### src/rtl/color_cmd_ctrl_pkg.sv
// Shared constants for the colour command controller: channel indices,
// command byte field positions and FSM state encoding.
package color_cmd_ctrl_pkg;

    localparam logic [1:0] CH_RED   = 2'd0;
    localparam logic [1:0] CH_GREEN = 2'd1;
    localparam logic [1:0] CH_BLUE  = 2'd2;
    localparam logic [1:0] CH_INT   = 2'd3;

    localparam int HI_BIT  = 7;
    localparam int RSV_BIT = 6;
    localparam int CH_MSB  = 5;
    localparam int CH_LSB  = 4;
    localparam int NIB_MSB = 3;
    localparam int NIB_LSB = 0;

    typedef enum logic {
        ST_IDLE = 1'b0,
        ST_PEND = 1'b1
    } state_t;

endpackage

### src/rtl/color_cmd_ctrl_timeout_cnt.sv
// Saturating inter-byte timeout counter. Clear restarts the count; expire is
// asserted on the enabled cycle where the count sits at TIMEOUT_CYCLES-1.
module cmd_timeout_cnt #(
    parameter int TIMEOUT_CYCLES = 200000,
    parameter int TO_W           = 18
) (
    input  logic i_clk,
    input  logic i_reset,
    input  logic i_clr,
    input  logic i_en,
    output logic o_expire
);

    localparam logic [TO_W-1:0] LAST = TO_W'(TIMEOUT_CYCLES - 1);

    logic [TO_W-1:0] r_cnt;
    logic            w_at_last;

    assign w_at_last = (r_cnt == LAST);
    assign o_expire  = i_en && w_at_last;

    always_ff @(posedge i_clk) begin
        if (i_reset || i_clr) begin
            r_cnt <= '0;
        end else if (i_en && !w_at_last) begin
            r_cnt <= r_cnt + 1'b1;
        end
    end

endmodule

### src/rtl/color_cmd_ctrl.sv
// Nibble-pair command decoder driving the red/green/blue/intensity registers.
// Define CMD_TIMEOUT_EN to build the low/high inter-byte timeout.
module color_cmd_ctrl
    import color_cmd_ctrl_pkg::*;
#(
    parameter int TIMEOUT_CYCLES = 200000,
    parameter int TO_W           = 18
) (
    input  logic       i_clk,
    input  logic       i_reset,
    input  logic [7:0] i_rx_data,
    input  logic       i_rx_valid,
    output logic [7:0] o_red,
    output logic [7:0] o_green,
    output logic [7:0] o_blue,
    output logic [7:0] o_intensity,
    output logic       o_update,
    output logic [1:0] o_update_ch,
    output logic       o_pending,
    output logic       o_cmd_err
);

    state_t          r_state;
    logic [3:0][7:0] r_chan;
    logic [1:0]      r_pend_ch;
    logic [3:0]      r_pend_nib;
    logic            r_update;
    logic [1:0]      r_update_ch;
    logic            r_pending;
    logic            r_cmd_err;

    logic       w_hi;
    logic       w_rsv;
    logic [1:0] w_ch;
    logic [3:0] w_nib;
    logic       w_expire;

    assign w_hi  = i_rx_data[HI_BIT];
    assign w_rsv = i_rx_data[RSV_BIT];
    assign w_ch  = i_rx_data[CH_MSB:CH_LSB];
    assign w_nib = i_rx_data[NIB_MSB:NIB_LSB];

`ifdef CMD_TIMEOUT_EN
    logic w_to_clr;
    logic w_to_en;

    // Every accepted low nibble restarts the wait for its partner.
    assign w_to_clr = i_rx_valid && !w_rsv && !w_hi;
    assign w_to_en  = (r_state == ST_PEND) && !i_rx_valid;

    cmd_timeout_cnt #(
        .TIMEOUT_CYCLES (TIMEOUT_CYCLES),
        .TO_W           (TO_W)
    ) u_timeout (
        .i_clk    (i_clk),
        .i_reset  (i_reset),
        .i_clr    (w_to_clr),
        .i_en     (w_to_en),
        .o_expire (w_expire)
    );
`else
    assign w_expire = 1'b0;
`endif

    always_ff @(posedge i_clk) begin
        if (i_reset) begin
            r_state     <= ST_IDLE;
            r_chan      <= '0;
            r_pend_ch   <= '0;
            r_pend_nib  <= '0;
            r_update    <= 1'b0;
            r_update_ch <= '0;
            r_pending   <= 1'b0;
            r_cmd_err   <= 1'b0;
        end else begin
            r_update  <= 1'b0;
            r_cmd_err <= 1'b0;
            if (i_rx_valid) begin
                if (w_rsv) begin
                    r_cmd_err <= 1'b1;
                end else if (!w_hi) begin
                    // Low nibble: in PEND it orphans the held one.
                    r_cmd_err  <= (r_state == ST_PEND);
                    r_pend_ch  <= w_ch;
                    r_pend_nib <= w_nib;
                    r_state    <= ST_PEND;
                    r_pending  <= 1'b1;
                end else if (r_state == ST_IDLE) begin
                    r_cmd_err <= 1'b1;
                end else begin
                    if (w_ch == r_pend_ch) begin
                        r_chan[w_ch] <= {w_nib, r_pend_nib};
                        r_update     <= 1'b1;
                        r_update_ch  <= w_ch;
                    end else begin
                        r_cmd_err <= 1'b1;
                    end
                    r_state    <= ST_IDLE;
                    r_pending  <= 1'b0;
                    r_pend_ch  <= '0;
                    r_pend_nib <= '0;
                end
            end else if (w_expire) begin
                r_cmd_err  <= 1'b1;
                r_state    <= ST_IDLE;
                r_pending  <= 1'b0;
                r_pend_ch  <= '0;
                r_pend_nib <= '0;
            end
        end
    end

    assign o_red       = r_chan[CH_RED];
    assign o_green     = r_chan[CH_GREEN];
    assign o_blue      = r_chan[CH_BLUE];
    assign o_intensity = r_chan[CH_INT];
    assign o_update    = r_update;
    assign o_update_ch = r_update_ch;
    assign o_pending   = r_pending;
    assign o_cmd_err   = r_cmd_err;

endmodule
### config.mk
export PLATFORM = asap7
export DESIGN_NAME = color_cmd_ctrl
export DESIGN_NICKNAME = d
export VERILOG_FILES = /design/src/rtl/color_cmd_ctrl_pkg.sv /design/src/rtl/color_cmd_ctrl_timeout_cnt.sv /design/src/rtl/color_cmd_ctrl.sv
export SDC_FILE = /design/constraint.sdc
export NUM_CORES = 1
export LEC_CHECK = 0
export BUFFER_PORTS_ARGS = -buffer_cell BUFx2_ASAP7_75t_R
export CORE_UTILIZATION = 59
export CORNER = TC
export DETAILED_ROUTE_END_ITERATION = 12
export HOLD_SLACK_MARGIN = 15.0
export PLACE_DENSITY = 0.92
export SETUP_SLACK_MARGIN = 40.0
export SLEW_MARGIN = 30
export SYNTH_ARGS = -nofsm -noshare
export SYNTH_HDL_FRONTEND = slang
export SYNTH_SLANG_ARGS = --single-unit
### constraint.sdc
# times in ps, capacitances in fF
create_clock -name i_clk -period 325 [get_ports i_clk]
set_input_delay 65 -clock i_clk [delete_from_list [all_inputs] [get_ports i_clk]]
set_output_delay 65 -clock i_clk [all_outputs]
set_load 1 [all_outputs]
==> flow_summary.yaml <==
outcome:
  status: "completed"
worst_setup_path:
  timing.critical_path.required_ps: 375
  cp.depth: 5
  crit_buf_inv: 1
  arrival_ps: 314
  start_kind: "flop"
  crit_type: "reg2reg"
  cp_top_family: "simple AND/OR/NAND/NOR gates"
  cp_max_fo: 21
  slowest_delay_ps: 72
  cpMaxStageDelayCell: "DFFHQNx1"
  crit_chain: "XOR2x1 > AND4x2 > BUFx6f > AND5x1 > AOI211x1"
  rr_worst_depth: 5
  worstSetupEndpointType: "flop"
sta:
  min_period_ps: 264
  finalMaxSlewViolations: 0
  hold_viol_final: 0
  relSlewSlack: 0.498
  final.setup.tns_ps: 0
  rsz0062_at_grt: "no"
  worstMarginPinSlew_ps: 161
  finalSetupViolCount: 0
  timing.final.crit_share: 0.813
  skew_ps: 4.59
  fmax_mhz: 3790
worst_hold_path:
  min_path_cells: 2
  hp-class: "in2reg"
synth:
  synthesis.nets: 235
  synth_cell_type_count: 23
  netlist_instances: 224
  syn-cell-area_um2: 28.7
  synth_flop_cell: "DFFHQNx1"
  synth_top_area_cell: "DFFHQNx1"
  async_reset_ff_frac: 0
  ys_seq_elements: 44
  ys_warn_count: 1
  seq_area_frac_synth: 0.448
  synth_top_area_frac: 0.448
  synth_common_cells: "52 x INVx1, 44 x DFFHQNx1, 27 x AO21x1, 27 x OA211x2, 12 x BUFx2"
  synth.most_common_cell: "INVx1"
  synthTopCellsByArea: "DFFHQNx1 45%, OA211x2 11%, AO21x1 8.2%"
  synth.avg_cell_area_um2: 0.128
floorplan:
  die_h_um: 8.97
  start_util: 0.614
  coreArea_um2: 46.7
  rows: 25
  die_w_um: 8.97
  io_pins: 48
  die_area_um2: 80.5
detailed_routing:
  drtPass1Iterations: 3
  ant_nets: 0
  m4_length_um: 69
  drt-vias-per-instance: 6.46
  top_layer_used: "M5"
  routedWlPerCell_um: 1.63
  wl_m3_um: 239
  routed_wl_um: 513
  drc: 0
  num_vias: 2034
  initialDrtViolationCount: 29
  m2Wirelength_um: 181
cells_and_area:
  drive_gt1_frac: 0.374
  final_nets: 275
  antenna_cells: 0
  areaGrowthSynthToFinish_pct: 16.3
  final_cells: 315
clock_network:
  cts-resized-gates: 0
  cts_setup_buffers: 0
  clockRootBuffer: "BUFx2"
  cts.reportedPaths.clkPinSlew_ps: 39
  clk_latency_ps: 54
  cts_sinks: 44
  holdBufCountCts: 0
  htree_num_levels: 2
  cts_buffer_depth: 2
  cts_tree: "done"
  cts_buffers: 5
power:
  leakage_uw: 0.0323
  vdd_drop_max_mv: 2.20
  powerDensity_nw_per_um2: 8380
grt:
  overflow: 0
  grt_pass1_wl_um: 865
  grt_pass1_vias: 1975
  grt_usage: 0.0850
  grt_max_degree: 31
placement:
  dp_hpwl_um: 388
  place_inst: 307
  portBuffers: 47
  gp_congestion: 0.487
run:
  cap_violations: 0
## registers in the layout, indices dropped and copies added (netlist names)
register,count
o_cmd_err,1
o_intensity,8
o_pending,1
o_blue,8
r_pend_ch,2
o_update_ch,2
r_state,1
o_green,8
r_pend_nib,4
o_update,1
o_red,8
## through the flow
stage                     hold WS [ps]  instance area (um^2)  utilization  worst slack [ps]  total power (uW)
after global routing              25.6                  33.3        0.714              53.8               286
after global placement            58.4                  32.4        0.695              45.0               189
final                             28.0                  33.3        0.714              60.9               279
after detailed placement          58.5                  32.4        0.695              43.7               190
after CTS                         28.2                  33.3        0.714              60.8               280
after floorplan                   56.5                  28.7            -              95.2               185
## cells by family after synthesis
| kind of cell | count (synthesis) | share of synthesized area |
|---|---|---|
| simple gates | 38 | 0.133 |
| xor+xnor | 3 | 0.0178 |
| flops | 44 | 0.448 |
| buf+inv | 69 | 0.129 |
| compound gates | 70 | 0.273 |
## power by group
group	total [uW]	switching (uW)	leakage, uW	internal, uW
clock	97.0	50.1	0.00109	46.9
sequential	162	1.04	0.00965	161
combinational	20.7	13.5	0.0216	7.11
## routing by layer
metal,up-vias,track usage
M7,-,0
M6,0,0
M2,1056,0.183
M1,827,-
M4,27,0.0393
M5,0,0.0280
M3,124,0.165
## placed cells by master, fill, tap and decap left out
| cell type | synthesis | routed |
|---|---|---|
| INVx1 | 52 | 52 |
| BUFx2 | 12 | 52 |
| DFFHQNx1 | 44 | 44 |
| AO21x1 | 27 | 27 |
| OA211x2 | 27 | 27 |
| NAND2x1 | 9 | 9 |
| AND5x1 | 8 | 8 |
| AOI211x1 | 8 | 8 |
| OR2x2 | 6 | 6 |
| AOI21x1 | 6 | 6 |
| AND4x1 | 4 | 4 |
| XOR2x1 | 2 | 2 |
| NAND2x2 | 2 | 2 |
| AND2x2 | 2 | 2 |
| OR3x1 | 2 | 2 |
| AND3x1 | 2 | 2 |
| OA21x2 | 2 | 2 |
| BUFx10 | 0 | 2 |
| BUFx3 | 3 | 2 |
| AND4x2 | 1 | 1 |
| XNOR2x2 | 1 | 1 |
| OR5x1 | 1 | 1 |
| OR4x1 | 1 | 1 |
| BUFx4f | 0 | 1 |
| BUFx6f | 2 | 1 |
## cell type report
| cell class | count | area, um^2 |
|---|---|---|
| fill | 237 | 13.3 |
| sequential | 44 | 12.8 |
| multi-input combinational | 111 | 12.1 |
| timing repair buffer | 50 | 3.75 |
| inverter | 52 | 2.27 |
| tap | 50 | 1.46 |
| clock buffer | 8 | 0.889 |
## final timing paths
kind / startpoint / endpoint / slack, ps
worst min-delay path: i_rx_valid / o_cmd_err / 28
worst max register to register: r_pend_ch[0] / o_intensity[7] / 61
worst min register to register: o_intensity[4] / o_intensity[4] / 58
worst max-delay path: r_pend_ch[0] / o_intensity[7] / 61
No activity file was read; power rests on OpenSTA's default activity.
